File: config.mk
export PLATFORM = asap7
export DESIGN_NAME = channel_sel
export DESIGN_NICKNAME = d
export VERILOG_FILES = /design/src/rtl/channel_pkg.sv /design/src/rtl/chan_timer.sv /design/src/rtl/channel_sel.sv
export SDC_FILE = /design/constraint.sdc
export NUM_CORES = 1
export LEC_CHECK = 0
export ABC_AREA = 1
export BUFFER_PORTS_ARGS = -buffer_cell BUFx2_ASAP7_75t_R
export CAP_MARGIN = 15
export CORE_AREA = 0.8 0.8 11.3 15.7
export CORNER = BC
export CTS_CLUSTER_SIZE = 10
export DETAILED_ROUTE_END_ITERATION = 16
export DIE_AREA = 0 0 12.1 16.5
export PLACE_DENSITY = 0.78
export SLEW_MARGIN = 20
export SYNTH_ARGS = -nofsm -noshare
export SYNTH_HDL_FRONTEND = slang
export SYNTH_HIERARCHICAL = 1
export SYNTH_MINIMUM_KEEP_SIZE = 0
export SYNTH_SLANG_ARGS = --single-unit
File: constraint.sdc
# times in ps, capacitances in fF
create_clock -name clk -period 340 [get_ports clk]
set_input_delay 17 -clock clk [delete_from_list [all_inputs] [get_ports clk]]
set_output_delay 17 -clock clk [all_outputs]
set_load 5 [all_outputs]
File: src/rtl/channel_pkg.sv
// Shared definitions for the channel selection controller: states, result codes,
// status bit positions and command codes.
package channel_pkg;

  typedef enum logic [3:0] {
    IDLE, SEL, DROP_ADR, CMD, CMD_DROP, ISTAT,
    DATA, DATA_ACK, STOP, FSTAT, SVC_ACK, FINISH
  } state_t;

  localparam logic [2:0] RES_OK         = 3'd0;
  localparam logic [2:0] RES_NO_DEVICE  = 3'd1;
  localparam logic [2:0] RES_SHORT_BUSY = 3'd2;
  localparam logic [2:0] RES_BAD_ADDR   = 3'd3;
  localparam logic [2:0] RES_TIMEOUT    = 3'd4;
  localparam logic [2:0] RES_PARITY     = 3'd5;

  localparam int ST_BUSY = 4;
  localparam int ST_CE   = 3;
  localparam int ST_DE   = 2;
  localparam int ST_UC   = 1;

  localparam logic [7:0] CMD_WRITE = 8'h01;
  localparam logic [7:0] CMD_READ  = 8'h02;
  localparam logic [7:0] CMD_NOP   = 8'h03;

  function automatic logic parity_ok(input logic [7:0] b, input logic p);
    return p == ~^b;
  endfunction

  // Initial status that terminates the operation without a data phase.
  function automatic logic status_ends(input logic [7:0] s);
    return s[ST_BUSY] | s[ST_UC] | (s[ST_CE] & s[ST_DE]);
  endfunction

endpackage

File: src/rtl/chan_timer.sv
// Per-state watchdog: reloads to TIMEOUT on load and counts down to an expiry flag.
module chan_timer #(
  parameter int TIMEOUT = 1024
) (
  input  logic clk,
  input  logic reset,
  input  logic load,
  output logic expired
);

  localparam int CW = $clog2(TIMEOUT + 1);

  logic [CW-1:0] count;

  always_ff @(posedge clk or posedge reset) begin
    if (reset)               count <= CW'(TIMEOUT);
    else if (load)           count <= CW'(TIMEOUT);
    else if (count != '0)    count <= count - CW'(1);
  end

  assign expired = (count == '0);

endmodule

File: src/rtl/channel_sel.sv
// Channel-side selection sequencer: selects a control unit, issues a command,
// moves data bytes under service handshakes and collects ending status.
module channel_sel
  import channel_pkg::*;
#(
  parameter int TIMEOUT = 1024
) (
  input  logic        clk,
  input  logic        reset,
  input  logic        start,
  input  logic [7:0]  dev_addr,
  input  logic [7:0]  command,
  input  logic [15:0] byte_count,
  input  logic [7:0]  tx_data,
  output logic        tx_ready,
  output logic [7:0]  rx_data,
  output logic        rx_valid,
  output logic        busy,
  output logic        done,
  output logic [7:0]  status,
  output logic [2:0]  result,
  output logic [15:0] residual,
  output logic [7:0]  bus_out,
  output logic        bus_out_parity,
  input  logic [7:0]  bus_in,
  input  logic        bus_in_parity,
  output logic        operational_out,
  output logic        hold_out,
  output logic        select_out,
  output logic        address_out,
  output logic        command_out,
  output logic        service_out,
  output logic        suppress_out,
  input  logic        operational_in,
  input  logic        select_in,
  input  logic        address_in,
  input  logic        status_in,
  input  logic        service_in,
  input  logic        request_in
);

  state_t      state, state_nx;
  logic        phase, phase_nx, fin, fin_nx, write_op, write_nx, perr, perr_nx;
  logic        adr_nx, cmdt_nx, svc_nx, hold_nx, sel_nx, txr_nx, rxv_nx;
  logic [7:0]  addr_q, addr_nx, cmd_q, cmd_nx, bus_reg, bus_nx, rxd_nx, status_nx;
  logic [2:0]  result_nx;
  logic [15:0] resid_nx;
  logic        expired, bad_par;
  logic        unused_request;

  assign unused_request = request_in;

  chan_timer #(.TIMEOUT(TIMEOUT)) u_timer (
    .clk     (clk),
    .reset   (reset),
    .load    (state_nx != state),
    .expired (expired)
  );

  assign bad_par         = !parity_ok(bus_in, bus_in_parity);
  assign bus_out         = (address_out | command_out | service_out) ? bus_reg : 8'h00;
  assign bus_out_parity  = ~^bus_out;
  assign operational_out = ~reset;
  assign suppress_out    = 1'b0;
  assign busy            = (state != IDLE) && (state != FINISH);
  assign done            = (state == FINISH);

  always_comb begin
    state_nx  = state;    phase_nx = phase;     fin_nx   = fin;      write_nx = write_op;
    perr_nx   = perr;     addr_nx  = addr_q;    cmd_nx   = cmd_q;    bus_nx   = bus_reg;
    adr_nx    = address_out; cmdt_nx = command_out; svc_nx = service_out;
    hold_nx   = hold_out; sel_nx   = select_out;
    txr_nx    = 1'b0;     rxv_nx   = 1'b0;      rxd_nx   = rx_data;
    status_nx = status;   result_nx = result;   resid_nx = residual;
    unique case (state)
      IDLE: if (start) begin
        addr_nx  = dev_addr;   cmd_nx  = command;  resid_nx = byte_count;
        result_nx = RES_OK;    perr_nx = 1'b0;     fin_nx   = 1'b0;
        write_nx = (command == CMD_WRITE);
        bus_nx   = dev_addr;   adr_nx  = 1'b1;     phase_nx = 1'b0;
        state_nx = SEL;
      end
      SEL: begin
        if (!phase) begin
          hold_nx = 1'b1; sel_nx = 1'b1; phase_nx = 1'b1;
        end else if (operational_in) begin
          adr_nx = 1'b0; sel_nx = 1'b0; hold_nx = 1'b0; state_nx = DROP_ADR;
        end else if (select_in) begin
          adr_nx = 1'b0; sel_nx = 1'b0; hold_nx = 1'b0;
          result_nx = RES_NO_DEVICE; state_nx = FINISH;
        end else if (status_in) begin
          status_nx = bus_in; perr_nx = perr | bad_par;
          adr_nx = 1'b0; sel_nx = 1'b0; hold_nx = 1'b0;
          result_nx = RES_SHORT_BUSY; state_nx = FINISH;
        end
      end
      DROP_ADR: if (address_in) begin
        perr_nx = perr | bad_par;
        if (bus_in != addr_q) begin
          result_nx = RES_BAD_ADDR; state_nx = FINISH;
        end else begin
          bus_nx = cmd_q; cmdt_nx = 1'b1; state_nx = CMD;
        end
      end
      CMD: if (!address_in) state_nx = CMD_DROP;
      CMD_DROP: begin
        cmdt_nx = 1'b0; state_nx = ISTAT;
      end
      ISTAT, FSTAT: if (status_in) begin
        status_nx = bus_in; perr_nx = perr | bad_par;
        bus_nx = 8'h00; svc_nx = 1'b1; fin_nx = (state == FSTAT);
        state_nx = SVC_ACK;
      end
      SVC_ACK: if (!status_in) begin
        svc_nx   = 1'b0;
        state_nx = (fin || status_ends(status)) ? FINISH : DATA;
      end
      // A status tag during data transfer is a short transfer and wins over service.
      DATA: begin
        if (status_in) begin
          state_nx = FSTAT;
        end else if (service_in && residual != 16'd0) begin
          if (write_op) begin
            bus_nx = tx_data; txr_nx = 1'b1;
          end else begin
            bus_nx = 8'h00; rxd_nx = bus_in; rxv_nx = 1'b1; perr_nx = perr | bad_par;
          end
          svc_nx = 1'b1; resid_nx = residual - 16'd1; state_nx = DATA_ACK;
        end else if (service_in) begin
          bus_nx = 8'h00; cmdt_nx = 1'b1; state_nx = STOP;
        end
      end
      DATA_ACK: if (!service_in) begin
        svc_nx = 1'b0; state_nx = DATA;
      end
      STOP: if (!service_in) begin
        cmdt_nx = 1'b0; state_nx = FSTAT;
      end
      FINISH: state_nx = IDLE;
      default: state_nx = IDLE;
    endcase

    if (state != IDLE && state != FINISH && expired) begin
      adr_nx = 1'b0; cmdt_nx = 1'b0; svc_nx = 1'b0; hold_nx = 1'b0; sel_nx = 1'b0;
      result_nx = RES_TIMEOUT; state_nx = FINISH;
    end
    // A parity error anywhere in the operation overrides every other code.
    if (perr_nx) result_nx = RES_PARITY;
  end

  always_ff @(posedge clk or posedge reset) begin
    if (reset) begin
      state <= IDLE;      phase <= 1'b0;      fin <= 1'b0;       write_op <= 1'b0;
      perr <= 1'b0;       address_out <= 1'b0; command_out <= 1'b0; service_out <= 1'b0;
      hold_out <= 1'b0;   select_out <= 1'b0; tx_ready <= 1'b0;  rx_valid <= 1'b0;
      status <= 8'h00;    result <= RES_OK;   residual <= 16'd0;
    end else begin
      state <= state_nx;  phase <= phase_nx;  fin <= fin_nx;     write_op <= write_nx;
      perr <= perr_nx;    address_out <= adr_nx; command_out <= cmdt_nx; service_out <= svc_nx;
      hold_out <= hold_nx; select_out <= sel_nx; tx_ready <= txr_nx; rx_valid <= rxv_nx;
      status <= status_nx; result <= result_nx; residual <= resid_nx;
    end
  end

  always_ff @(posedge clk) begin
    addr_q  <= addr_nx;
    cmd_q   <= cmd_nx;
    bus_reg <= bus_nx;
    rx_data <= rxd_nx;
  end

endmodule

==> results of run 1 <==
layout make-up:
| type | count | area, sq um |
|---|---|---|
| well taps | 110 | 3.208 |
| tie cells | 53 | 2.318 |
| flip-flops and latches | 84 | 29.04 |
| repair buffers | 192 | 14.14 |
| clock buffers | 10 | 1.152 |
| fillers | 795 | 53.17 |
| multi-input cells | 439 | 46.76 |
| clock inverters | 6 | 0.8602 |
| inverters | 107 | 4.913 |
worst register-to-register path, stage delays in order, from the launching register on:
cell and delay [ps]:
DFFASRHQNx1 53, NAND2x1 19, NOR2x1 20, NAND2x2 22, NOR2x1 17, NAND2x1 19, NAND2x1 14, AOI21x1 15
INVx1 17, NAND2x2 12, NAND2x1 8, AOI21x1 10, NAND2x1 16, INVx2 23, OAI21x1 21, NOR2x1 11
cells in the mapped netlist, drive strengths merged:
master     instances  share of area [%]
NAND2             67                7.9
BUF               19                2.2
AND3              34                3.6
OA21              17                2.1
DFFHQN            32                 11
AND2              22                2.5
NOR2              91                 10
AO32               7               0.99
OAI22              5               0.88
OR4                4               0.49
OR3                3               0.32
OR5                1               0.14
AO21              65                6.9
AOI22              1               0.18
XNOR2              8                1.6
XOR2              23                4.5
AOI21             27                3.8
TIELO              1              0.053
NAND3             17                3.5
INV              107                5.9
DFFASRHQN         52                 24
OR2                4               0.42
OAI21             37                5.2
NOR3               6                1.2
TIEHI              2               0.11
routing by layer:
layer,up-vias,wire length [um]
M3,370,1035
M2,3400,581
M1,2492,-
M5,0,72
M4,82,128
M6,0,0
M7,-,0
worst min path at each step:
stage	endpoint	slack, ps
after floorplan	u_timer/count[0]$_DFFE_PP0P_	17
after global placement	residual[8]$_DFFE_PP0P_	33
after detailed placement	residual[13]$_DFFE_PP0P_	33
after CTS	state[2]$_DFF_PP0_	0.6
after global routing	residual[9]$_DFFE_PP0P_	0.4
final	residual[9]$_DFFE_PP0P_	2
stage by stage:
step / area (sq um) / instances / power [mW] / hold slack, ps
5_1_grt: 102.4 / 1001 / 2.885 / 0.3868
4_1_cts: 102.4 / 1001 / 2.793 / 0.6068
6_report: 102.4 / 1001 / 2.796 / 2.305
3_5_place_dp: 95.13 / 913 / 2.529 / 32.95
2_1_floorplan: 84.86 / 702 / 2.276 / 17.03
3_3_place_gp: 95.13 / 913 / 2.506 / 32.69
power by group:
part	internal, mW	switching [mW]	total [mW]
combinational	0.730	1.05	1.78
sequential	0.622	0.144	0.766
clock	0.0993	0.155	0.254
kinds of logic after synthesis:
| logic type | Yosys count | share of synthesized area, % |
|---|---|---|
| XOR/XNOR | 31 | 6.032 |
| AND/OR/NAND/NOR | 249 | 30.48 |
| AO/OA/AOI/OAI | 159 | 20.05 |
| other | 3 | 0.1587 |
| flip-flops | 84 | 35.13 |
| buffers and inverters | 126 | 8.148 |
==> results.py, run 1 <==
metrics = {
    "outcome": {
        "status": "finished, final reports clean",
    },
    "cts": {
        "tritoncts": "built",
        "clkTransAtPathRegs_ps": 23,
        "cts_resized": 0,
        "cts_buffers": 9,
        "cts_buffer_depth": 2,
        "root_buffer": "BUFx4",
        "cts_setup_buffers": 0,
        "cts_max_level": 3,
        "postCtsHoldBufs": 72,
        "insertion_delay_ps": 49,
        "cts_sinks": 84,
    },
    "run": {
        "max-cap-violations": 0,
    },
    "detailed_routing": {
        "drc_errors": 0,
        "avgViaCountPerCell": 6.338,
        "drtIter0Drc": 124,
        "drt_pass1_iterations": 4,
        "via_count": 6344,
        "wl_mm": 1.817,
        "wl_per_cell_um": 1.815,
        "ant_nets": 0,
    },
    "timing": {
        "fin_skew_ps": 4.083,
        "hold_viol": 0,
        "setup_viol": 0,
        "setup_slack_ps": 26.95,
        "clock.fmax_mhz": 3194,
        "relSlewSlack_pct": 68.07,
        "period_minus_slack_ps": 313.0,
        "finalCritPeriodShare_pct": 92.07,
        "finalSetupTns_ps": 0,
        "rsz0062_at_grt": "no",
        "tightest_slew_ps": 102.2,
        "drv_slew": 0,
    },
    "worst_setup_path": {
        "crit_path_start_kind": "flip-flop",
        "reg2reg_depth": 15,
        "path_class": "reg2reg",
        "worst-path-stages": 15,
        "crit_arrival_ps": 348,
        "cp_data_required_time_ps": 375,
        "critPathMaxStageDelay_ps": 53,
        "cp-startpoint": "residual[1]$_DFFE_PP0P_",
        "critPathTopFamily": "simple AND/OR/NAND/NOR gates",
        "end_kind": "flip-flop",
        "cp_cell_sequence": "NAND2x1 > NOR2x1 > NAND2x2 > NOR2x1 > NAND2x1 > NAND2x1 > AOI21x1 > INVx1 > NAND2x2 > NAND2x1 > AOI21x1 > NAND2x1 > INVx2 > OAI21x1 > NOR2x1",
        "cpMaxStageDelayCell": "DFFASRHQNx1",
        "rrSetupSlack_ps": 27,
        "critPathMaxFanout": 7,
        "cp_common_cell": "NAND2x1",
        "r2r_end": "u_timer/count[9]$_DFFE_PP0P_",
        "reg2reg_from": "residual[1]$_DFFE_PP0P_",
        "crit_buf_inv": 2,
        "endpoint": "u_timer/count[9]$_DFFE_PP0P_",
    },
    "synth": {
        "ys_warn_count": 33,
        "synth.cell_area_sq_um": 82.67,
        "ys_seq_elements": 84,
        "syn_inst": 652,
        "syn_area_per_cell_sq_um": 0.1268,
        "synth.distinct_cells": 36,
        "yosysSeqAreaShare_pct": 35.13,
    },
    "grt": {
        "track_usage_pct": 11.26,
        "groute.layer.m4.usage_pct": 2.335,
        "top_usage_layer": "M3",
        "grt_pass1_wl_mm": 2.921,
        "grt_max_degree": 43,
        "use_m3_pct": 27.07,
        "grt_overflow": 0,
        "gr-usage-m2_pct": 21.37,
        "grt_pass1_vias": 6346,
    },
    "placement": {
        "place_congestion": 0.6072,
        "dp_slack_ps": 31.88,
        "post-dp-hpwl_mm": 1.389,
        "port_buffers": 110,
    },
    "final_layout": {
        "drive_gt1_share_pct": 35.58,
        "fin_util_pct": 65.82,
        "antennaDiodeCount": 0,
        "largest_reg_flops": 16,
        "nets": 944,
        "final_cell_mix": "182 x BUFx2, 96 x INVx1, 79 x NOR2x1, 65 x AO21x1, 55 x NAND2x1",
        "largestRegisters": "residual: 16 flops, u_timer/count: 11 flops",
        "regMostFlops": "residual",
        "area_growth_pct": 23.86,
        "layout_commonest_cell": "BUFx2",
    },
    "power": {
        "leakage_nw": 57.11,
        "power_density_mw_per_mm2": 27310,
        "irDropWorstVdd_mv": 7.850,
    },
    "min_path": {
        "hp-class": "in2reg",
        "hold_path_startpoint": "byte_count[9]",
        "worstHoldPathCells": 4,
    },
    "floorplanning": {
        "dieArea_sq_um": 199.7,
        "ios": 113,
        "rows": 55,
        "die_y_um": 16.50,
        "die_w_um": 12.10,
        "initial_core_util_pct": 53.14,
        "core_area_sq_um": 155.6,
    },
}
Note: power is estimated with default switching activity, not from simulation.
==> run 2: changes to the inputs <==
--- a/config.mk
+++ b/config.mk
@@ -13,6 +13,7 @@
 export CTS_CLUSTER_SIZE = 10
 export DETAILED_ROUTE_END_ITERATION = 16
 export DIE_AREA = 0 0 12.1 16.5
+export MAX_ROUTING_LAYER = M5
 export PLACE_DENSITY = 0.78
 export SLEW_MARGIN = 20
 export SYNTH_ARGS = -nofsm -noshare
==> run 2 against run 1 <==
Against the previous run:
- combinational power is essentially flat
- setup slack worse by 0.17 ps
- sequential power about the same
- clock-buffer cell count did not move
- die area unchanged
- total power shrank 0.12%
- largest cell class unchanged
- highest routed layer unchanged
==> results.py, run 2 (synthesized netlist as in run 1, its figures left out) <==
metrics = {
    "detailed_routing": {
        "wl_mm": 1.796,
        "via_count": 6313,
        "wl_per_cell_um": 1.794,
        "ant_nets": 0,
        "drt_pass1_iterations": 4,
        "m4_length_um": 122,
        "avgViaCountPerCell": 6.307,
        "wl_m2_um": 586,
        "wl_m3_mm": 1.009,
        "drtIter0Drc": 111,
        "drc_errors": 0,
    },
    "cts": {
        "cts_buffers": 9,
        "clkTransAtPathRegs_ps": 22,
        "cts_max_level": 3,
        "insertion_delay_ps": 49,
        "postCtsHoldBufs": 72,
        "tritoncts": "built",
        "cts_buffer_depth": 2,
        "cts_sinks": 84,
        "cts_resized": 0,
        "cts_setup_buffers": 0,
        "root_buffer": "BUFx4",
    },
    "worst_setup_path": {
        "crit_path_start_kind": "flip-flop",
        "end_kind": "flip-flop",
        "cpMaxStageDelayCell": "DFFASRHQNx1",
        "cp_cell_sequence": "NAND2x2 > INVx1 > NAND2x1 > AOI21x1 > NOR3x1 > NAND2x1 > NOR2x1 > NAND2x2 > NAND2x1 > AOI21x1 > NAND2x1 > INVx2 > OAI21x1 > NOR2x1",
        "critPathMaxFanout": 7,
        "critPathMaxStageDelay_ps": 67,
        "crit_arrival_ps": 349,
        "cp_data_required_time_ps": 376,
        "cp_common_cell": "NAND2x1",
        "path_class": "reg2reg",
    },
    "grt": {
        "grt_max_degree": 43,
        "grt_pass1_wl_mm": 2.905,
        "grt_pass1_vias": 6363,
        "track_usage_pct": 14.55,
        "grt_overflow": 0,
    },
    "power": {
        "irDropWorstVdd_mv": 7.315,
        "power_density_mw_per_mm2": 27270,
        "p_total_mw": 2.793,
        "leakage_nw": 57.11,
    },
    "final_layout": {
        "largestRegisters": "residual: 16 flops, u_timer/count: 11 flops",
        "fin_area_sq_um": 102.4,
        "nets": 944,
        "drive_gt1_share_pct": 35.58,
        "layout_commonest_cell": "BUFx2",
        "antennaDiodeCount": 0,
        "largest_reg_flops": 16,
        "area_growth_pct": 23.86,
        "final_cell_mix": "182 x BUFx2, 96 x INVx1, 79 x NOR2x1, 65 x AO21x1, 55 x NAND2x1",
        "regMostFlops": "residual",
    },
    "timing": {
        "rsz0062_at_grt": "no",
        "finalSetupTns_ps": 0,
        "fin_hold_ws_ps": 1.977,
        "finalCritPeriodShare_pct": 92.12,
        "setup_viol": 0,
        "fin_skew_ps": 4.016,
        "relSlewSlack_pct": 65.83,
        "drv_slew": 0,
        "period_minus_slack_ps": 313.2,
        "tightest_slew_ps": 109.3,
        "setup_slack_ps": 26.78,
        "hold_viol": 0,
        "clock.fmax_mhz": 3193,
    },
    "floorplanning": {
        "rows": 55,
        "dieArea_sq_um": 199.7,
        "die_w_um": 12.10,
        "die_y_um": 16.50,
        "ios": 113,
        "initial_core_util_pct": 53.14,
        "core_area_sq_um": 155.6,
    },
    "placement": {
        "dp_slack_ps": 32.17,
        "post-dp-hpwl_mm": 1.388,
        "port_buffers": 110,
        "dpl_cell_area_sq_um": 95.13,
        "place_congestion": 0.6720,
    },
    "min_path": {
        "hp-class": "in2reg",
    },
    "run": {
        "max-cap-violations": 0,
    },
    "outcome": {
        "status": "finished, final reports clean",
    },
}
==> run 2: cell counts in the layout (fill, tap and decap cells not counted) <==
Identical to the previous run, type by type.
==> run 2: cell type report <==
class                      instances  area, sq um
sequential                        84        29.04
clock buffer                      10        1.152
tie                               53        2.318
tap                              110        3.208
fill                             789        53.17
inverter                         107        4.913
timing repair buffer             192        14.14
clock inverter                     6       0.8602
multi-input combinational        439        46.76
==> run 2: per-stage QoR <==
step                std cells  util (%)
global placement          913     61.15
detailed placement        913     61.15
CTS                      1001     65.82
floorplan                 702         -
global route             1001     65.82
finish                   1001     65.82
==> run 2: final timing paths <==
kind	cells past startpoint	slack, ps	start	to
min in group asynchronous	4	5	reset	u_timer/count[4]$_DFFE_PP0P_
max in group asynchronous	4	297	reset	u_timer/count[10]$_DFFE_PP1P_
setup / recovery	14	27	state[2]$_DFF_PP0_	u_timer/count[3]$_DFFE_PP0P_
setup reg to reg	14	27	state[2]$_DFF_PP0_	u_timer/count[3]$_DFFE_PP0P_
hold / removal	4	2	command[6]	cmd_q[6]$_DFFE_PP_
hold reg to reg	1	37	bus_reg[6]$_DFFE_PP_	bus_reg[6]$_DFFE_PP_
==> run 2: critical path, delay by kind of cell, from the launching register on <==
kind / cells / cell delay [ps]
and+or+nand+nor: 9 / 133
DFF: 1 / 67
AOI/OAI and AO/OA: 3 / 51
buffers and inverters: 2 / 45
==> run 2: power by group <==
part / total (mW) / switching (mW) / internal [mW]
sequential: 0.765 / 0.144 / 0.622
clock: 0.255 / 0.155 / 0.0993
combinational: 1.77 / 1.04 / 0.730
==> run 2: layer usage <==
layer | GRT usage (%) | vias to the layer above | part of all wire (%)
M2 | 21.73 | 3370 | 33
M5 | 3.532 | 0 | 4.3
M4 | 2.058 | 85 | 6.8
M3 | 26.47 | 366 | 56
M7 | - | - | 0
M6 | - | 0 | 0
M1 | - | 2492 | -
